File: src/rtl/cla_addsub_seq_if.sv
// Producer/consumer bundle for cla_addsub_seq: operand-word push side and result-word pop side.
interface cla_addsub_seq_if;
    logic        in_valid;
    logic        in_ready;
    logic [15:0] in1;
    logic [15:0] in2;
    logic        sub;
    logic        first;
    logic        last;
    logic        out_valid;
    logic        out_ready;
    logic [15:0] Sum;
    logic        Cout;
    logic        out_last;
    logic        ovf;
    logic        zero;
    logic        seq_err;

    modport master (
        output in_valid, in1, in2, sub, first, last, out_ready,
        input  in_ready, out_valid, Sum, Cout, out_last, ovf, zero, seq_err
    );

    modport slave (
        input  in_valid, in1, in2, sub, first, last, out_ready,
        output in_ready, out_valid, Sum, Cout, out_last, ovf, zero, seq_err
    );
endinterface

File: src/rtl/cla_addsub_seq.sv
// FIFO-buffered operand sequencer driving a 16-bit carry-look-ahead adder, one word per cycle,
// with carry chaining for multi-word add/sub. Define CLA_SEQ_FLAGS_EN to build ovf/zero flags.
module cla_addsub_seq #(
    parameter int unsigned FIFO_DEPTH = 4
) (
    input logic             clk,
    input logic             rst_n,
    cla_addsub_seq_if.slave bus
);

    localparam int unsigned ADDR_W   = (FIFO_DEPTH > 2) ? $clog2(FIFO_DEPTH) : 1;
    localparam logic [ADDR_W:0] FULL_CNT = (ADDR_W + 1)'(FIFO_DEPTH);

    typedef struct packed {
        logic [15:0] a;
        logic [15:0] b;
        logic        sub;
        logic        first;
        logic        last;
    } entry_t;

    typedef enum logic {StIdle, StChain} state_e;

    // Carries c[0..4] of a 4-bit look-ahead block; reused at the group level.
    function automatic logic [4:0] cla4(input logic [3:0] g, input logic [3:0] p, input logic c0);
        logic [4:0] c;
        c[0] = c0;
        c[1] = g[0] | (p[0] & c0);
        c[2] = g[1] | (p[1] & g[0]) | (p[1] & p[0] & c0);
        c[3] = g[2] | (p[2] & g[1]) | (p[2] & p[1] & g[0]) | (p[2] & p[1] & p[0] & c0);
        c[4] = g[3] | (p[3] & g[2]) | (p[3] & p[2] & g[1]) | (p[3] & p[2] & p[1] & g[0])
             | (&p & c0);
        return c;
    endfunction

    entry_t            mem [FIFO_DEPTH];
    logic [ADDR_W-1:0] wptr_q, rptr_q;
    logic [ADDR_W:0]   count_q;
    logic              full, push, pop;
    entry_t            head;

    state_e state_q, state_d;
    logic   carry_q, sub_q;
    logic   start, seq_err_d, op_sub, cin;

    logic [15:0] bx, g, p, carry, sum;
    logic [3:0]  grp_g, grp_p;
    logic [4:0]  grp_c, blk_c;
    logic        cout;

    logic        out_valid_q, cout_q, last_q, seq_err_q;
    logic [15:0] sum_q;

    // ---------------- input FIFO ----------------
    assign full         = (count_q == FULL_CNT);
    assign bus.in_ready = !full;
    assign push         = bus.in_valid && !full;
    assign pop          = (count_q != '0) && (!out_valid_q || bus.out_ready);
    assign head         = mem[rptr_q];

    always_ff @(posedge clk) begin
        if (push) begin
            mem[wptr_q] <= '{a: bus.in1, b: bus.in2, sub: bus.sub, first: bus.first,
                             last: bus.last};
        end
    end

    always_ff @(posedge clk or negedge rst_n) begin
        if (!rst_n) begin
            wptr_q  <= '0;
            rptr_q  <= '0;
            count_q <= '0;
        end else begin
            if (push) wptr_q <= wptr_q + ADDR_W'(1);
            if (pop)  rptr_q <= rptr_q + ADDR_W'(1);
            unique case ({push, pop})
                2'b10:   count_q <= count_q + (ADDR_W + 1)'(1);
                2'b01:   count_q <= count_q - (ADDR_W + 1)'(1);
                default: count_q <= count_q;
            endcase
        end
    end

    // ---------------- chain FSM ----------------
    always_ff @(posedge clk or negedge rst_n) begin
        if (!rst_n) state_q <= StIdle;
        else        state_q <= state_d;
    end

    // Any popped word leaves the chain open exactly when it is not the MSW.
    always_comb begin
        state_d = state_q;
        if (pop) state_d = head.last ? StIdle : StChain;
    end

    always_comb begin
        start     = 1'b1;
        seq_err_d = 1'b0;
        unique case (state_q)
            StIdle: begin
                start     = 1'b1;
                seq_err_d = !head.first;
            end
            StChain: begin
                start     = head.first;
                seq_err_d = head.first;
            end
        endcase
    end

    assign op_sub = start ? head.sub : sub_q;
    assign cin    = start ? head.sub : carry_q;
    assign bx     = op_sub ? ~head.b : head.b;

    // ---------------- 16-bit carry-look-ahead adder ----------------
    always_comb begin
        g     = head.a & bx;
        p     = head.a ^ bx;
        grp_g = '0;
        grp_p = '0;
        carry = '0;
        blk_c = '0;
        for (int k = 0; k < 4; k++) begin
            blk_c    = cla4(g[4*k +: 4], p[4*k +: 4], 1'b0);
            grp_g[k] = blk_c[4];
            grp_p[k] = &p[4*k +: 4];
        end
        grp_c = cla4(grp_g, grp_p, cin);
        for (int k = 0; k < 4; k++) begin
            blk_c            = cla4(g[4*k +: 4], p[4*k +: 4], grp_c[k]);
            carry[4*k +: 4] = blk_c[3:0];
        end
        sum  = p ^ carry;
        cout = grp_c[4];
    end

    // ---------------- chain state and output register ----------------
    always_ff @(posedge clk or negedge rst_n) begin
        if (!rst_n) begin
            carry_q     <= 1'b0;
            sub_q       <= 1'b0;
            out_valid_q <= 1'b0;
            sum_q       <= '0;
            cout_q      <= 1'b0;
            last_q      <= 1'b0;
            seq_err_q   <= 1'b0;
        end else if (pop) begin
            carry_q     <= cout;
            if (start) sub_q <= head.sub;
            out_valid_q <= 1'b1;
            sum_q       <= sum;
            cout_q      <= cout;
            last_q      <= head.last;
            seq_err_q   <= seq_err_d;
        end else if (bus.out_ready) begin
            out_valid_q <= 1'b0;
        end
    end

    assign bus.out_valid = out_valid_q;
    assign bus.Sum       = sum_q;
    assign bus.Cout      = cout_q;
    assign bus.out_last  = last_q;
    assign bus.seq_err   = seq_err_q;

`ifdef CLA_SEQ_FLAGS_EN
    logic zero_q, ovf_q, zero_out_q;
    logic ovf_d, zero_d;

    assign ovf_d  = (head.a[15] == bx[15]) && (sum[15] != head.a[15]);
    assign zero_d = (sum == '0) && (start || zero_q);

    always_ff @(posedge clk or negedge rst_n) begin
        if (!rst_n) begin
            zero_q     <= 1'b0;
            ovf_q      <= 1'b0;
            zero_out_q <= 1'b0;
        end else if (pop) begin
            zero_q     <= zero_d;
            ovf_q      <= ovf_d;
            zero_out_q <= zero_d;
        end
    end

    assign bus.ovf  = ovf_q;
    assign bus.zero = zero_out_q;
`else
    assign bus.ovf  = 1'b0;
    assign bus.zero = 1'b0;
`endif

endmodule
File: src/flat_wrapper.sv
// flat-port wrapper written by rule: the top's interface ports become plain ports
module cla_addsub_seq_flat 
#(
    parameter int unsigned FIFO_DEPTH = 4
)
  (clk, rst_n, bus_in_valid, bus_in1, bus_in2, bus_sub, bus_first, bus_last, bus_out_ready, bus_in_ready, bus_out_valid, bus_Sum, bus_Cout, bus_out_last, bus_ovf, bus_zero, bus_seq_err);
  cla_addsub_seq_if bus_i ();
  input logic clk;
  input logic rst_n;
  input wire logic [$bits(bus_i.in_valid)-1:0] bus_in_valid;
  input wire logic [$bits(bus_i.in1)-1:0] bus_in1;
  input wire logic [$bits(bus_i.in2)-1:0] bus_in2;
  input wire logic [$bits(bus_i.sub)-1:0] bus_sub;
  input wire logic [$bits(bus_i.first)-1:0] bus_first;
  input wire logic [$bits(bus_i.last)-1:0] bus_last;
  input wire logic [$bits(bus_i.out_ready)-1:0] bus_out_ready;
  output wire logic [$bits(bus_i.in_ready)-1:0] bus_in_ready;
  output wire logic [$bits(bus_i.out_valid)-1:0] bus_out_valid;
  output wire logic [$bits(bus_i.Sum)-1:0] bus_Sum;
  output wire logic [$bits(bus_i.Cout)-1:0] bus_Cout;
  output wire logic [$bits(bus_i.out_last)-1:0] bus_out_last;
  output wire logic [$bits(bus_i.ovf)-1:0] bus_ovf;
  output wire logic [$bits(bus_i.zero)-1:0] bus_zero;
  output wire logic [$bits(bus_i.seq_err)-1:0] bus_seq_err;
  assign bus_i.in_valid = bus_in_valid;
  assign bus_i.in1 = bus_in1;
  assign bus_i.in2 = bus_in2;
  assign bus_i.sub = bus_sub;
  assign bus_i.first = bus_first;
  assign bus_i.last = bus_last;
  assign bus_i.out_ready = bus_out_ready;
  assign bus_in_ready = bus_i.in_ready;
  assign bus_out_valid = bus_i.out_valid;
  assign bus_Sum = bus_i.Sum;
  assign bus_Cout = bus_i.Cout;
  assign bus_out_last = bus_i.out_last;
  assign bus_ovf = bus_i.ovf;
  assign bus_zero = bus_i.zero;
  assign bus_seq_err = bus_i.seq_err;
  cla_addsub_seq #(.FIFO_DEPTH(FIFO_DEPTH)) u_core (.clk(clk), .rst_n(rst_n), .bus(bus_i));
endmodule
File: config.mk
export PLATFORM = asap7
export DESIGN_NAME = cla_addsub_seq_flat
export DESIGN_NICKNAME = d
export VERILOG_FILES = /design/src/rtl/cla_addsub_seq_if.sv /design/src/rtl/cla_addsub_seq.sv /design/src/flat_wrapper.sv
export SDC_FILE = /design/constraint.sdc
export NUM_CORES = 1
export LEC_CHECK = 0
export BUFFER_PORTS_ARGS = -buffer_cell BUFx2_ASAP7_75t_R
export CORE_AREA = 3 3 26.5 26.7
export CORNER = BC
export CTS_BUF_LIST = BUFx16f_ASAP7_75t_R
export CTS_CLUSTER_SIZE = 8
export DETAILED_ROUTE_END_ITERATION = 8
export DIE_AREA = 0 0 29.5 29.7
export SYNTH_ARGS = -nofsm -noshare
export SYNTH_HDL_FRONTEND = slang
export SYNTH_SLANG_ARGS = --single-unit
File: constraint.sdc
# times in ps, capacitances in fF
create_clock -name clk -period 790 [get_ports clk]
set_clock_uncertainty 15 [all_clocks]
set_input_delay 158 -clock clk [delete_from_list [all_inputs] [get_ports clk]]
set_output_delay 158 -clock clk [all_outputs]
set_load 2 [all_outputs]
File: asap7_excerpts/config.mk
# Some lines of asap7/config.mk
# A value set with ?= is a default, which the design's own settings replace.
export DONT_USE_CELLS          = *x1p*_ASAP7* *xp*_ASAP7*
export DONT_USE_CELLS          += SDF* ICG*
export MIN_ROUTING_LAYER       ?= M2
export MIN_CLK_ROUTING_LAYER   ?= M4
export MAX_ROUTING_LAYER       ?= M7
File: asap7_excerpts/tech.lef
# Some lines of asap7/lef/asap7_tech_1x_201209.lef
LAYER M1
  TYPE ROUTING ;
  DIRECTION VERTICAL ;
  PITCH 0.036 ;
  WIDTH 0.018 ;
END M1
LAYER M2
  TYPE ROUTING ;
  DIRECTION HORIZONTAL ;
  WIDTH 0.018 ;
  PITCH 0.045 0.036 ;
END M2
LAYER M3
  TYPE ROUTING ;
  DIRECTION VERTICAL ;
  PITCH 0.036 ;
  WIDTH 0.018 ;
END M3
LAYER M4
  TYPE ROUTING ;
  DIRECTION HORIZONTAL ;
  PITCH 0.048 ;
  WIDTH 0.024 ;
END M4
LAYER M5
  TYPE ROUTING ;
  DIRECTION VERTICAL ;
  PITCH 0.048 ;
  WIDTH 0.024 ;
END M5
LAYER M6
  TYPE ROUTING ;
  DIRECTION HORIZONTAL ;
  PITCH 0.064 ;
  WIDTH 0.032 ;
END M6
LAYER M7
  TYPE ROUTING ;
  DIRECTION VERTICAL ;
  PITCH 0.064 ;
  WIDTH 0.032 ;
  TYPE ROUTING ;
  DIRECTION VERTICAL ;
END M7
# Some lines of asap7/lef/asap7sc7p5t_28_R_1x_220121a.lef
SITE asap7sc7p5t
  CLASS CORE ;
  SIZE 0.054 BY 0.270 ;
END asap7sc7p5t
File: asap7_excerpts/setRC.tcl
# Some lines of asap7/setRC.tcl
# Resistance in kohm and capacitance in fF, per um of wire. Final timing uses extracted values instead.
set_layer_rc -layer M2 -resistance 4.62311E-02 -capacitance 1.84542E-01
set_layer_rc -layer M3 -resistance 3.63251E-02 -capacitance 1.53955E-01
set_layer_rc -layer M4 -resistance 2.03083E-02 -capacitance 1.89434E-01
set_layer_rc -layer M5 -resistance 1.93005E-02 -capacitance 1.71593E-01
set_layer_rc -layer M6 -resistance 1.18619E-02 -capacitance 1.76146E-01
set_layer_rc -layer M7 -resistance 1.25311E-02 -capacitance 1.47030E-01
set_wire_rc -signal -resistance 3.23151E-02 -capacitance 1.73323E-01
set_wire_rc -clock -resistance 5.13971E-02 -capacitance 1.44549E-01
File: asap7_excerpts/cells.lib
/* An excerpt, not the whole library; the values are those that the flow read. Cells: for some kinds
   of gate, the type with the most total area after synthesis of run 1. Some cells of the worst
   setup path after synthesis of run 1 are included. Delay tables are given for some arcs of that
   path. Of an arc's conditions, only those that set its delay on the path are kept. All files have
   the units and conditions of the first. Other cells, attributes and tables are omitted. */
/* asap7/lib/NLDM/asap7sc7p5t_AO_RVT_FF_nldm_211120.lib.gz */
library (asap7sc7p5t_AO_RVT_FF_nldm_211120) {
  delay_model : table_lookup;
  capacitive_load_unit (1,ff);
  leakage_power_unit : "1pW";
  time_unit : "1ps";
  voltage_unit : "1V";
  input_threshold_pct_fall : 50;
  input_threshold_pct_rise : 50;
  nom_temperature : 0;
  nom_voltage : 0.77;
  output_threshold_pct_fall : 50;
  output_threshold_pct_rise : 50;
  slew_lower_threshold_pct_fall : 10;
  slew_lower_threshold_pct_rise : 10;
  slew_upper_threshold_pct_fall : 90;
  slew_upper_threshold_pct_rise : 90;
  operating_conditions (PVT_0P77V_0C) {
    process : 1;
    temperature : 0;
    voltage : 0.77;
  }
  cell (AO21x1_ASAP7_75t_R) {
    area : 0.08748;
    leakage_power () {
      value : 82.0151;
    }
    pin (Y) {
      direction : output;
      function : "(A1 * A2) + (B)";
      max_capacitance : 46.08;
    }
    pin (A1) {
      direction : input;
      capacitance : 0.620008;
    }
    pin (A2) {
      direction : input;
      capacitance : 0.634173;
    }
    pin (B) {
      direction : input;
      capacitance : 0.634463;
    }
  }
}
/* asap7/lib/NLDM/asap7sc7p5t_SIMPLE_RVT_FF_nldm_211120.lib.gz */
library (asap7sc7p5t_SIMPLE_RVT_FF_nldm_250407) {
  lu_table_template (delay_template_7x7) {
    variable_1 : input_net_transition;
    variable_2 : total_output_net_capacitance;
  }
  cell (AND3x1_ASAP7_75t_R) {
    area : 0.08748;
    pin (Y) {
      direction : output;
      function : "(A * B * C)";
      max_capacitance : 46.08;
      timing () {
        related_pin : "A";
        timing_sense : positive_unate;
        timing_type : combinational;
        cell_rise (delay_template_7x7) {
          index_1 ("5, 10, 20, 40, 80, 160, 320");
          index_2 ("0.72, 1.44, 2.88, 5.76, 11.52, 23.04, 46.08");
          values ( \
            "16.0344, 18.6404, 23.0903, 31.0843, 46.3355, 76.5464, 136.823", \
            "17.3127, 19.9042, 24.3472, 32.3537, 47.6155, 77.8285, 138.107", \
            "19.8466, 22.4517, 26.9087, 34.9106, 50.1874, 80.3965, 140.697", \
            "23.2598, 25.891, 30.4629, 38.6268, 53.9673, 84.1819, 144.492", \
            "28.0943, 30.7526, 35.2763, 43.4149, 58.9087, 89.3045, 149.595", \
            "34.8629, 37.6854, 42.2992, 50.426, 65.7889, 96.2693, 156.899", \
            "44.3464, 47.5245, 52.4611, 60.7998, 76.2058, 106.644, 167.15" \
          );
        }
      }
    }
    pin (A) {
      direction : input;
      capacitance : 0.653322;
    }
    pin (B) {
      direction : input;
      capacitance : 0.612447;
    }
    pin (C) {
      direction : input;
      capacitance : 0.645417;
    }
  }
  cell (FAx1_ASAP7_75t_R) {
    area : 0.20412;
    pin (CON) {
      direction : output;
      function : "(!A * !B) + (!A * !CI) + (!B * !CI)";
      max_capacitance : 46.08;
      timing () {
        related_pin : "CI";
        timing_sense : negative_unate;
        timing_type : combinational;
        when : "(!A * B)";
        cell_rise (delay_template_7x7) {
          index_1 ("5, 10, 20, 40, 80, 160, 320");
          index_2 ("0.72, 1.44, 2.88, 5.76, 11.52, 23.04, 46.08");
          values ( \
            "13.4748, 17.357, 24.9282, 39.8634, 69.5852, 128.93, 247.564", \
            "14.9002, 18.8075, 26.4331, 41.4159, 71.1427, 130.533, 249.192", \
            "17.9819, 21.8717, 29.5052, 44.5427, 74.3594, 133.754, 252.422", \
            "23.0376, 27.7676, 35.8551, 50.8996, 80.7694, 140.195, 258.893", \
            "29.8491, 36.0523, 46.5197, 63.7903, 93.7402, 153.196, 271.911", \
            "39.5308, 47.439, 60.9668, 83.2717, 119.301, 179.353, 298.026", \
            "53.6574, 63.7387, 81.1901, 110.409, 157.159, 230.078, 350.627" \
          );
        }
      }
    }
    pin (SN) {
      direction : output;
      function : "(A * B * !CI) + (A * !B * CI) + (!A * B * CI) + (!A * !B * !CI)";
      max_capacitance : 46.08;
    }
    pin (A) {
      direction : input;
      capacitance : 2.04328;
    }
    pin (B) {
      direction : input;
      capacitance : 2.24198;
    }
    pin (CI) {
      direction : input;
      capacitance : 1.65129;
    }
  }
  cell (NOR2x1_ASAP7_75t_R) {
    area : 0.08748;
    cell_leakage_power : 45.8729;
    leakage_power () {
      value : 45.8729;
    }
    pin (Y) {
      direction : output;
      function : "(!A * !B)";
      max_capacitance : 46.08;
    }
    pin (A) {
      direction : input;
      capacitance : 1.08944;
    }
    pin (B) {
      direction : input;
      capacitance : 1.10419;
    }
  }
}
/* asap7/lib/NLDM/asap7sc7p5t_SEQ_RVT_FF_nldm_220123.lib */
library (asap7sc7p5t_SEQ_RVT_FF_nldm_220123) {
  cell (DFFHQNx1_ASAP7_75t_R) {
    area : 0.2916;
    leakage_power () {
      value : 150.698;
    }
    pin (QN) {
      direction : output;
      function : "IQN";
      max_capacitance : 46.08;
    }
    pin (CLK) {
      direction : input;
      capacitance : 0.52201;
    }
    pin (D) {
      direction : input;
      capacitance : 0.62135;
    }
    ff (IQN,IQNN) {
      clocked_on : "CLK";
      next_state : "!D";
    }
  }
}
## Word-level counts from Yosys, hierarchy flattened

Memory sizes are Yosys's and may differ from the RTL's.
Cells that the tools add are included.

| word-level totals | value |
|---|---|
| word-level logic and storage cells | 165 |
| bits in writable memories | 140 |
| input port bits | 39 |
| output and inout port bits | 23 |
| memories kept | 1 |
| register bits after elaboration | 29 |

| cells by class | value |
|---|---|
| mux-type cells | 11 |
| add/sub/neg operators | 4 |
| reduce and logical (&&, ||, !) cells | 14 |
| eq/ne operators | 3 |
| bitwise logic cells | 122 |

Memory list:

| memory | depth | bits a word | rd ports | clocked after Yosys merged registers in | wr ports | RTL line | text |
|---|---|---|---|---|---|---|---|
| u_core.mem | 4 | 35 | 1 | 0 | 1 | cla_addsub_seq.sv:36 | `entry_t mem [FIFO_DEPTH];` |

Operator list:

| cell | number |
|---|---|
| 1-bit bitwise AND | 71 |
| 1-bit OR | 46 |
| 16-bit XOR | 2 |
| 16-bit bitwise AND | 1 |
| 16-bit 2-to-1 mux | 1 |
| 16-bit inverter | 1 |
| 16-bit AND reduction | 1 |
| 4-bit AND reduction | 4 |
| 1-bit 2-to-1 mux | 7 |
| 3-bit one-hot mux with 2 select lines | 1 |
| 2-bit by 1-bit adder with 2-bit output (second input constant) | 2 |
| 1-bit one-hot mux with 2 select lines | 2 |
| 2-bit nonzero test | 2 |
| 3-bit by 1-bit adder with 3-bit output (second input constant) | 1 |
| 3-bit equality test (second input constant) | 1 |
| 1-bit zero test | 3 |
| 3-bit nonzero test | 1 |
| 3-bit by 1-bit subtractor with 3-bit output (second input constant) | 1 |
| 2-bit by 1-bit equality test with 1-bit output (second input constant) | 1 |
| 2-bit equality test (second input constant) | 1 |
| 1-bit logical AND | 2 |
| 1-bit logical OR | 1 |
| 1-bit inverter | 1 |

## Depth between registers and ports, before layout

Gate-level depths: netlist of run 1.

| logic depth | value |
|---|---|
| depth after elaboration | 16 |
| depth in mapped cells | 18 |
| mapped depth without buffers | 14 |

## Worst setup path after synthesis of run 1

OpenSTA, ideal clock, no wires.

| path | value |
|---|---|
| path type | register -> register |
| start | register u_core.rptr_q[0] |
| end | register u_core.sum_q[9] (netlist: u_core.bus.Sum[9]) |
| path buffers | 2 |
| library setup time | 14.7 ps |
| stages on the path, launching flop included | 16 |
| path slack | 400.4 ps |
| data required time | 760.3 ps |
| period minus slack after synthesis | 389.6 ps |
| arrival | 359.9 ps |
| path through | DFFASRHQNx1 > INVx1 > BUFx2 > AND3x1 > AO22x1 > AO21x1 > BUFx6f > XNOR2x2 > OR3x1 > OA211x2 > OA21x2 > AND2x4 > FAx1 > XNOR2x2 > XNOR2x2 > OA21x2 |

| on the way | value |
|---|---|
| cells in the longest elaborated chain, start to end | 15 |
| elaborated cells on any way between the ends | 34 |
| those cells by class | mux: 4; bitwise: 27; reduce/logical: 2; memory: 1 |

Ends and longest elaborated chain:

| element | RTL line | text |
|---|---|---|
| start, declared | cla_addsub_seq.sv:37 | `logic [ADDR_W-1:0] wptr_q, rptr_q;` |
| start signal, assigned | cla_addsub_seq.sv:75 | `if (pop) rptr_q <= rptr_q + ADDR_W'(1);` |
| memory 4 x 35 bit * | n/a |  |
| 1-bit one-hot mux with 2 select lines | cla_addsub_seq.sv:99 | `unique case (state_q)` |
| 1-bit 2-to-1 mux | cla_addsub_seq.sv:111 | `assign op_sub = start ? head.sub : sub_q;` |
| 16-bit 2-to-1 mux | cla_addsub_seq.sv:113 | `assign bx = op_sub ? ~head.b : head.b;` |
| 16-bit XOR / 16-bit bitwise AND (equally long branches) | cla_addsub_seq.sv:118, cla_addsub_seq.sv:117 |  |
| 1-bit bitwise AND | cla_addsub_seq.sv:31 | `c[4] = g[3] \| (p[3] & g[2]) \| (p[3] & p[2] & g[1]) \| (p[3] & p[2] & p[1] & g[0])` |
| 1-bit OR / 1-bit bitwise AND (equally long branches) | cla_addsub_seq.sv:31 |  |
| 1-bit OR / 1-bit bitwise AND (equally long branches) | n/a |  |
| 1-bit OR | n/a |  |
| 1-bit bitwise AND | cla_addsub_seq.sv:29 | `c[2] = g[1] \| (p[1] & g[0]) \| (p[1] & p[0] & c0);` |
| 1-bit OR (2 in series) | cla_addsub_seq.sv:29 |  |
| 1-bit bitwise AND | cla_addsub_seq.sv:28 | `c[1] = g[0] \| (p[0] & c0);` |
| 1-bit OR | cla_addsub_seq.sv:28 |  |
| 16-bit XOR * | cla_addsub_seq.sv:133 | `sum = p ^ carry;` |
| end signal, assigned | cla_addsub_seq.sv:151 | `sum_q <= sum;` |
| end, declared | cla_addsub_seq.sv:52 | `logic [15:0] sum_q;` |

Mark *: on every way between the ends. The rest lies on a longest branch, timed or not.
A chain may end at the register's enable or synchronous reset.

## Worst setup path in the final report of run 1

| path | value |
|---|---|
| start | register u_core.rptr_q[1] |
| end | register u_core.sum_q[9] (netlist: u_core.bus.Sum[9]) |

Same word-level chain as after synthesis.

## The excerpt's cells in the synthesized netlist of run 1

Cells by type:

| cell | number | area (sq um) |
|---|---|---|
| DFFHQNx1 | 140 | 40.824 |
| AO21x1 | 175 | 15.309 |
| NOR2x1 | 153 | 13.384 |
| AND3x1 | 14 | 1.225 |
| FAx1 | 6 | 1.225 |
| other types (38) | 511 | 58.422 |
| total | 999 | 130.389 |

## Cell delays on the worst setup path before layout of run 1

OpenSTA, ideal clock, no wires.

| start of the path | value |
|---|---|
| path type | register -> register |
| launch clock arrival | 0.0 ps |

Arc by arc:

| cell | arc | transitions | slew at the input (ps) | load (fF) | arc delay (ps) |
|---|---|---|---|---|---|
| DFFASRHQNx1 | CLK->QN | rise->fall | 0.0 | 4.46 | 50.5 |
| INVx1 | A->Y | fall->rise | 34.3 | 1.02 | 12.3 |
| BUFx2 | A->Y | rise->rise | 14.7 | 6.43 | 23.0 |
| AND3x1 | A->Y | rise->rise | 22.0 | 1.78 | 23.9 |
| AO22x1 | A2->Y | rise->rise | 15.4 | 2.47 | 24.6 |
| AO21x1 | B->Y | rise->rise | 19.0 | 1.33 | 15.6 |
| BUFx6f | A->Y | rise->rise | 11.8 | 9.62 | 16.9 |
| XNOR2x2 | A->Y | rise->fall | 13.1 | 2.14 | 27.8 |
| OR3x1 | C->Y | fall->fall | 10.3 | 0.44 | 19.7 |
| OA211x2 | C->Y | fall->fall | 7.4 | 1.28 | 27.5 |
| OA21x2 | A2->Y | fall->fall | 10.8 | 3.25 | 21.5 |
| AND2x4 | B->Y | fall->fall | 12.6 | 4.46 | 17.1 |
| FAx1 | CI->CON | fall->rise | 9.1 | 1.08 | 16.6 |
| XNOR2x2 | A->Y | rise->fall | 31.0 | 0.92 | 29.1 |
| XNOR2x2 | B->Y | fall->rise | 7.6 | 0.65 | 19.8 |
| OA21x2 | A2->Y | rise->rise | 6.6 | 0.62 | 14.2 |

| end of the path | value |
|---|---|
| arrival | 359.9 ps |
| data required time | 760.3 ps |
| path slack | 400.4 ps |

==> results of run 1 <==
-- sequential cells by signal, indices dropped and copies added (netlist names) --
register              cells
u_core.bus.out_last       1
u_core.sub_q              1
u_core.bus.seq_err        1
u_core.state_q            1
u_core.count_q            3
u_core.bus.out_valid      1
u_core.wptr_q             2
u_core.carry_q            1
u_core.mem              140
u_core.bus.Sum           16
u_core.rptr_q             2
-- layer usage --
| layer | part of all wire (%) | vias to the layer above | GRT usage, % |
|---|---|---|---|
| M1 | - | 3342 | - |
| M3 | 41 | 252 | 6.25 |
| M2 | 46 | 4439 | 9.09 |
| M5 | 5.3 | 2 | 1.60 |
| M4 | 7.2 | 59 | 1.25 |
| M6 | 0 | 0 | 0 |
| M7 | 0 | - | 0 |
-- worst max-delay path by stage --
stage                           from            endpoint  slack (ps)
floorplan           u_core.rptr_q[0]   u_core.bus.Sum[9]         400
global placement    u_core.rptr_q[0]  u_core.bus.Sum[12]         243
finish              u_core.rptr_q[1]   u_core.bus.Sum[9]         232
CTS                 u_core.rptr_q[1]   u_core.bus.Sum[9]         229
global route        u_core.rptr_q[1]   u_core.bus.Sum[9]         214
detailed placement  u_core.rptr_q[1]   u_core.bus.Sum[9]         237
-- layout make-up --
| class | instances | area [um^2] |
|---|---|---|
| clock buffers | 19 | 6.09 |
| clock inverters | 10 | 0.642 |
| fillers | 2346 | 401 |
| inverters | 84 | 3.67 |
| multi-input cells | 677 | 69.4 |
| flip-flops and latches | 169 | 51.8 |
| well taps | 172 | 5.02 |
| tie cells | 31 | 1.36 |
| repair buffers | 67 | 5.06 |
-- synthesized netlist by cell type (2+ instances only) --
cell type / n / area, um^2
AND2x2: 23 / 2.01
AND3x1: 14 / 1.22
AND3x2: 2 / 0.204
AO211x2: 6 / 1.40
AO21x1: 175 / 15.3
AO32x1: 3 / 0.350
AOI211x1: 5 / 0.875
AOI21x1: 8 / 0.933
AOI22x1: 2 / 0.292
BUFx2: 55 / 4.01
BUFx3: 6 / 0.525
BUFx6f: 4 / 0.583
DFFASRHQNx1: 29 / 11.0
DFFHQNx1: 140 / 40.8
FAx1: 6 / 1.22
INVx1: 84 / 3.67
MAJx2: 5 / 0.656
NAND2x1: 64 / 5.60
NOR2x1: 153 / 13.4
NOR3x1: 3 / 0.481
OA211x2: 54 / 6.30
OA21x2: 16 / 1.63
OA22x2: 4 / 0.583
OAI21x1: 30 / 3.50
OR2x2: 31 / 2.71
OR3x1: 12 / 1.05
OR3x2: 2 / 0.204
OR4x1: 5 / 0.510
XNOR2x1: 3 / 0.525
XNOR2x2: 36 / 5.77
XOR2x2: 7 / 1.12
-- stage by stage --
step / hold WS [ps] / cell area [um^2] / utilization (%) / std cells / setup slack (ps)
after detailed placement: 31.2 / 136 / 25.0 / 1200 / 237
after global routing: 33.2 / 143 / 26.3 / 1229 / 214
after CTS: 31.3 / 143 / 26.3 / 1229 / 229
after floorplan: 28.5 / 132 / - / 1028 / 400
after global placement: 31.0 / 136 / 25.0 / 1200 / 243
final: 30.9 / 143 / 26.3 / 1229 / 232
-- cell families after synthesis --
group / count (synthesis) / synth area share, %
AOI/OAI and AO/OA: 308 / 24.6
xor gates and xnor gates: 46 / 5.69
adders and majority gates: 11 / 1.44
buffers and inverters: 151 / 7.03
DFF: 169 / 39.7
other: 2 / 0.0671
and+or+nand+nor: 312 / 21.4
==> impl_metrics.env, run 1 <==
export IMPL_start_kind="register"
export IMPL_synth_warning_count=1
export IMPL_detail_route_wirelength_mm=2.68
export IMPL_hold_start="u_core.bus.Sum[11]"
export IMPL_critical_path_buf_inv_count=1
export IMPL_ys_async_sr_fraction_pct=17.2
export IMPL_die_area_um2=876
export IMPL_clkTransAtPathRegs_ps=10
export IMPL_design_portCount=62
export IMPL_max_clock_freq_ghz=1.79
export IMPL_crit_path_max_fanout=30
export IMPL_areaGrowthSynthToFinish_pct=9.69
export IMPL_timing_critical_path_cells="INVx1 > AO21x1 > OAI21x1 > AO21x1 > XNOR2x2 > OR3x1 > OA211x2 > OA21x2 > AND2x4 > FAx1 > XNOR2x2 > XNOR2x2 > OA21x2"
export IMPL_cts_root_buf="BUFx16f"
export IMPL_final_max_slew_viol_count=0
export IMPL_grt_pass1_vias=7410
export IMPL_clock_sinks=169
export IMPL_timing_hold_worst_class="reg -> reg"
export IMPL_fp_row_count=86
export IMPL_mostFrequentLayoutCells="AO21x1, NOR2x1, DFFHQNx1"
export IMPL_worst_setup_path_end_kind="register"
export IMPL_start_util_pct=24.0
export IMPL_wl_m4_um=192
export IMPL_unrepaired_setup_endpoints_after_global_routing="false"
export IMPL_hold_end="u_core.bus.Sum[11]"
export IMPL_globalRoute_totalOverflow=0
export IMPL_num_vias=8094
export IMPL_synth_distinct_cells=43
export IMPL_maximum_number_of_pins_on_one_net_before_global_route_repair=87
export IMPL_setup_worst_path_class="reg -> reg"
export IMPL_worst_slew_pin_slew_ps=176
export IMPL_clock_tree_from_tritoncts="built"
export IMPL_final_period_minus_worst_setup_slack_ps=558
export IMPL_timing_reg2reg_setup_slack_ps=232
export IMPL_postSynthRegisterBits=169
export IMPL_floorplan_core_area_um2=544
export IMPL_post_route_drc_count=0
export IMPL_worst_path_stages=13
export IMPL_report_final_setup_viol=0
export IMPL_wl_m3_mm=1.11
export IMPL_worst_r2r_cell_count=13
export IMPL_cts_made_buffers=17
export IMPL_insertedDiodeCount=0
export IMPL_whs_path_depth=1
export IMPL_grt_total_usage_pct=3.69
export IMPL_outcome="finished, final reports clean"
export IMPL_crit_family="compound AO/OA/AOI/OAI gates"
export IMPL_post_synthesis_area_per_instance_um2=0.131
export IMPL_layout_worst_path_cycle_share_pct=70.7
export IMPL_critical_path_reg2reg_startpoint="u_core.rptr_q[1]"
export IMPL_placement_io_buffers=59
export IMPL_total_setup_buffers_inserted_after_cts=0
export IMPL_timing_hold_violations_final=0
export IMPL_critical_path_required_ps=807
export IMPL_postSynth_topFlopCell="DFFHQNx1"
export IMPL_cp_arrival_ps=575
export IMPL_grt_pass1_wl_mm=4.10
export IMPL_route_antenna_remaining_nets=0
export IMPL_syn_inst=999
export IMPL_worst_path_most_repeated_cell="XNOR2x2"
export IMPL_layout_cells_most_common="AO21x1"
export IMPL_avgRoutedWirePerCell_um=2.18
export IMPL_clk_latency_ps=50
export IMPL_die_h_um=29.7
export IMPL_drt_first_iter_violations=234
export IMPL_place_gp_congestion=0.521
export IMPL_finalSetupTns_ps=0
export IMPL_final_layout_size_suffix_gt1_share_pct=27.2
export IMPL_ctsHoldBuffers=0
export IMPL_post_cts_resized_instances=0
export IMPL_slew_headroom_pct=45.1
export IMPL_via_per_inst=6.59
export IMPL_drv_max_cap_violation_count=0
export IMPL_timing_critical_path_slowest_stage_cell="DFFASRHQNx1"
export IMPL_wl_m2_mm=1.24
export IMPL_finish_net_count=1092
export IMPL_cts_max_path_buffers=2
export IMPL_syn_cell_area_um2=130
export IMPL_dr_pass1_iters=4
export IMPL_die_x_um=29.5
export IMPL_dp_hpwl_mm=1.96
export IMPL_crit_path_max_incr_delay_ps=111
export IMPL_seq_area_frac_synth_pct=39.7
export IMPL_h_tree_lvls=4
export IMPL_timing_rr_end="u_core.bus.Sum[9]"
Power of run 1 is left out: the tool's default activity adds up to more than one toggle a clock period on the data nets, which glitch-free logic cannot reach.
==> run 2, diff against run 1 <==
clock period = 475 ps   (was 790 ps; I/O delays follow)
==> impl_metrics.env, run 2 (synthesis gave the netlist of run 1 again) <==
export IMPL_outcome="finished, final reports clean"
export IMPL_h_tree_lvls=4
export IMPL_cts_made_buffers=17
export IMPL_drt_first_iter_violations=214
export IMPL_grt_total_usage_pct=3.74
export IMPL_detail_route_wirelength_mm=2.71
export IMPL_dp_hpwl_mm=2.00
export IMPL_setup_worst_path_class="reg -> reg"
export IMPL_wl_m4_um=220
export IMPL_slew_headroom_pct=58.4
export IMPL_report_final_setup_viol=0
export IMPL_place_gp_congestion=0.524
export IMPL_cts_max_path_buffers=2
export IMPL_post_route_drc_count=0
export IMPL_finalSetupTns_ps=0
export IMPL_dr_pass1_iters=4
export IMPL_grt_pass1_wl_mm=4.14
export IMPL_timing_hold_worst_class="reg -> reg"
export IMPL_clk_latency_ps=51
export IMPL_timing_reg2reg_setup_slack_ps=39
export IMPL_clock_tree_from_tritoncts="built"
export IMPL_largest_register_ffs=140
export IMPL_unrepaired_setup_endpoints_after_global_routing="false"
export IMPL_grt_pass1_vias=7500
export IMPL_critical_path_required_ps=492
export IMPL_crit_path_max_fanout=11
export IMPL_die_area_um2=876
export IMPL_floorplan_core_area_um2=544
export IMPL_finish_net_count=1098
export IMPL_avgRoutedWirePerCell_um=2.19
export IMPL_num_vias=8067
export IMPL_clock_sinks=169
export IMPL_post_cts_resized_instances=0
export IMPL_fp_row_count=86
export IMPL_worst_setup_path_end_kind="register"
export IMPL_cts_root_buf="BUFx16f"
export IMPL_ctsHoldBuffers=0
export IMPL_start_kind="register"
export IMPL_final_layout_size_suffix_gt1_share_pct=27.5
export IMPL_maximum_number_of_pins_on_one_net_before_global_route_repair=71
export IMPL_insertedDiodeCount=0
export IMPL_clkTransAtPathRegs_ps=11
export IMPL_worst_slew_pin_slew_ps=133
export IMPL_total_setup_buffers_inserted_after_cts=0
export IMPL_final_period_minus_worst_setup_slack_ps=436
export IMPL_fill_cells=2379
export IMPL_timing_hold_violations_final=0
export IMPL_wl_m2_mm=1.22
export IMPL_mostFrequentLayoutCells="AO21x1, NOR2x1, DFFHQNx1"
export IMPL_layout_cells_most_common="AO21x1"
export IMPL_drv_max_cap_violation_count=0
export IMPL_largest_register="u_core.mem"
export IMPL_wl_m3_mm=1.12
export IMPL_start_util_pct=24.0
export IMPL_globalRoute_totalOverflow=0
export IMPL_areaGrowthSynthToFinish_pct=10.4
export IMPL_die_x_um=29.5
export IMPL_die_h_um=29.7
export IMPL_via_per_inst=6.52
export IMPL_max_clock_freq_ghz=2.29
export IMPL_layout_worst_path_cycle_share_pct=91.8
export IMPL_final_max_slew_viol_count=0
export IMPL_design_portCount=62
export IMPL_route_antenna_remaining_nets=0
export IMPL_placement_io_buffers=59
export IMPL_cp_arrival_ps=453
-- run 2: cell count changes in the layout (fill, tap and decap cells not counted), sizes merged --
cell  change
INV       +4
BUF       +5
-- run 2: layout make-up --
class	count	area [um^2]	area share, %
multi-input cells	677	69.4	48.2
flip-flops and latches	169	51.8	36.0
repair buffers	73	5.93	4.12
clock buffers	18	5.77	4.01
well taps	172	5.02	3.48
inverters	84	3.67	2.55
tie cells	31	1.36	0.942
clock inverters	14	0.991	0.689
-- run 2: worst paths after layout --
check | depth (start not counted) | startpoint | end
max | 13 | u_core.rptr_q[1] | u_core.bus.Sum[9]
min | 1 | u_core.bus.Sum[11] | u_core.bus.Sum[11]
max reg2reg | 13 | u_core.rptr_q[1] | u_core.bus.Sum[9]
min reg2reg | 1 | u_core.bus.Sum[11] | u_core.bus.Sum[11]
max in group asynchronous | 1 | rst_n | u_core.bus.Sum[2]
min in group asynchronous | 1 | rst_n | u_core.bus.seq_err
-- run 2: worst max-delay path, cell delays in order, from the launching register on --
cell and delay (ps):
DFFASRHQNx1 70, NAND2x1 17, OA211x2 38, OR3x2 31, AO21x1 42, XNOR2x1 32, OR3x1 24, OA211x2 28
OA21x2 22, AND2x4 18, FAx1 17, XNOR2x2 29, XNOR2x2 20, OA21x2 14
-- run 2: layer usage --
metal	track usage [%]	share of wire, %
M3	6.34	41
M5	1.73	5.7
M6	0	0
M4	1.35	8.1
M2	9.00	45
M7	0	0
-- run 2: per-stage QoR --
stage / cell area [um^2] / setup slack [ps] / std cells / hold slack, ps / util, %
after floorplan: 132 / 85.4 / 1028 / 28.5 / -
after global placement: 137 / 44.1 / 1206 / 32.3 / 25.2
after detailed placement: 137 / 41.8 / 1206 / 31.7 / 25.2
after CTS: 144 / 38.9 / 1238 / 31.9 / 26.4
after global routing: 144 / 25.9 / 1238 / 34.0 / 26.4
final: 144 / 38.8 / 1238 / 31.5 / 26.4
Power of run 2 is left out for the same reason.
==> run 3, diff against run 2 <==
CORE_AREA = 3 3 18.5 18.7   (was 3 3 26.5 26.7)
DIE_AREA = 0 0 21.5 21.7   (was 0 0 29.5 29.7)
PLACE_DENSITY = 0.78   (was unset)
==> impl_metrics.env, run 3 (synthesis gave the netlist of run 1 again) <==
export IMPL_drt_first_iter_violations=245
export IMPL_place_gp_congestion=0.542
export IMPL_timing_hold_worst_class="reg -> reg"
export IMPL_final_period_minus_worst_setup_slack_ps=455
export IMPL_post_route_drc_count=0
export IMPL_die_area_um2=467
export IMPL_insertedDiodeCount=0
export IMPL_place_worst_setup_slack_ps=29.7
export IMPL_slew_headroom_pct=40.1
export IMPL_globalRoute_totalOverflow=0
export IMPL_use_m2_pct=14.2
export IMPL_cts_root_buf="BUFx16f"
export IMPL_design_portCount=62
export IMPL_worst_slew_pin_slew_ps=192
export IMPL_worst_setup_path_end_kind="register"
export IMPL_detail_route_wirelength_mm=2.37
export IMPL_num_vias=8257
export IMPL_drv_max_cap_violation_count=0
export IMPL_h_tree_lvls=4
export IMPL_placement_io_buffers=59
export IMPL_areaGrowthSynthToFinish_pct=9.90
export IMPL_layout_cells_most_common="AO21x1"
export IMPL_final_core_utilization_pct=60.3
export IMPL_start_kind="register"
export IMPL_maximum_number_of_pins_on_one_net_before_global_route_repair=103
export IMPL_largest_register_ffs=140
export IMPL_layout_worst_path_cycle_share_pct=95.7
export IMPL_grt_pass1_vias=7413
export IMPL_via_per_inst=6.98
export IMPL_largest_register="u_core.mem"
export IMPL_outcome="finished, final reports clean"
export IMPL_clock_tree_from_tritoncts="built"
export IMPL_fp_row_count=57
export IMPL_route_antenna_remaining_nets=0
export IMPL_grt_busiest_layer="M2"
export IMPL_cp_arrival_ps=471
export IMPL_final_max_slew_viol_count=0
export IMPL_finish_net_count=1101
export IMPL_report_final_setup_viol=0
export IMPL_unrepaired_setup_endpoints_after_global_routing="false"
export IMPL_start_util_pct=54.9
export IMPL_die_h_um=21.7
export IMPL_avgRoutedWirePerCell_um=2.01
export IMPL_clkTransAtPathRegs_ps=11
export IMPL_critical_path_required_ps=491
export IMPL_clk_latency_ps=48
export IMPL_fill_cells=1229
export IMPL_grt_m4_usage_pct=2.27
export IMPL_crit_path_max_fanout=102
export IMPL_dp_hpwl_mm=1.66
export IMPL_cts_made_buffers=17
export IMPL_cts_max_path_buffers=2
export IMPL_max_clock_freq_ghz=2.20
export IMPL_final_worst_path_setup_slack_ps=20.3
export IMPL_setup_worst_path_class="reg -> reg"
export IMPL_die_x_um=21.5
export IMPL_finalNonFillerCells=1183
export IMPL_mostFrequentLayoutCells="AO21x1, NOR2x1, DFFHQNx1"
export IMPL_final_layout_size_suffix_gt1_share_pct=28.2
export IMPL_grt_pass1_wl_mm=3.73
export IMPL_finalSetupTns_ps=0
export IMPL_dr_pass1_iters=4
export IMPL_grt_util_m3_pct=11.1
export IMPL_timing_hold_violations_final=0
export IMPL_grt_total_usage_pct=6.03
export IMPL_floorplan_core_area_um2=238
export IMPL_post_place_cells=1147
export IMPL_clock_sinks=169
[run 3: changes by cell type in the layout (fill, tap and decap cells not counted), moves of 4 or more]
cell and delta:
BUFx3 +6, INVx2 +7, INVx1 -5, BUFx6f -4
[run 3: path summary, 6_finish.rpt]
check,start,end,cells past startpoint,slack (ps)
setup / recovery,u_core.rptr_q[1],u_core.bus.Sum[12],14,20
hold / removal,u_core.bus.Sum[11],u_core.bus.Sum[11],1,30
setup reg to reg,u_core.rptr_q[1],u_core.bus.Sum[12],14,20
hold reg to reg,u_core.bus.Sum[11],u_core.bus.Sum[11],1,30
max in group asynchronous,rst_n,u_core.bus.Sum[5],1,371
min in group asynchronous,rst_n,u_core.count_q[2],1,47
[run 3: what timing repair did]
| action | 4_1_cts | 5_1_grt |
|---|---|---|
| setup buffers | 0 | 4 |
| endpoints found under the setup margin | 0 | 2 |
| hold buffers | 0 | 0 |
| gates resized for setup | 0 | 0 |
[run 3: stage by stage]
stage | instance area [um^2] | hold slack, ps
after floorplan | 132 | 28.5
after global placement | 136 | 30.5
after detailed placement | 136 | 30.5
after CTS | 143 | 31.0
after global routing | 143 | 32.8
final | 143 | 30.3
[run 3: routing by layer]
metal | up-vias | wire length (um)
M6 | 0 | 0
M4 | 64 | 217
M5 | 0 | 87
M2 | 4455 | 996
M1 | 3365 | -
M7 | - | 0
M3 | 373 | 1070
[run 3: critical path: stages (launching register included)]
cell and delay, ps:
DFFASRHQNx1 54, BUFx3 27, BUFx24 23, AND2x2 37, AO21x1 18, OA221x2 22, OA211x2 29, OR4x1 29
AO32x1 25, OA21x2 18, OR3x2 29, NAND2x1 14, FAx1 29, AND2x2 17, AO21x1 11
[run 3: final cells by class]
cell class                 instances  area (um^2)  area share (%)
timing repair buffer              76         6.31            4.41
multi-input combinational        677         69.4            48.4
sequential                       169         51.8            36.2
clock buffer                      20         6.42            4.48
inverter                          84         3.67            2.56
tie                               31         1.36           0.946
clock inverter                    12         1.02           0.712
tap                              114         3.32            2.32
Power of run 3 is left out for the same reason.
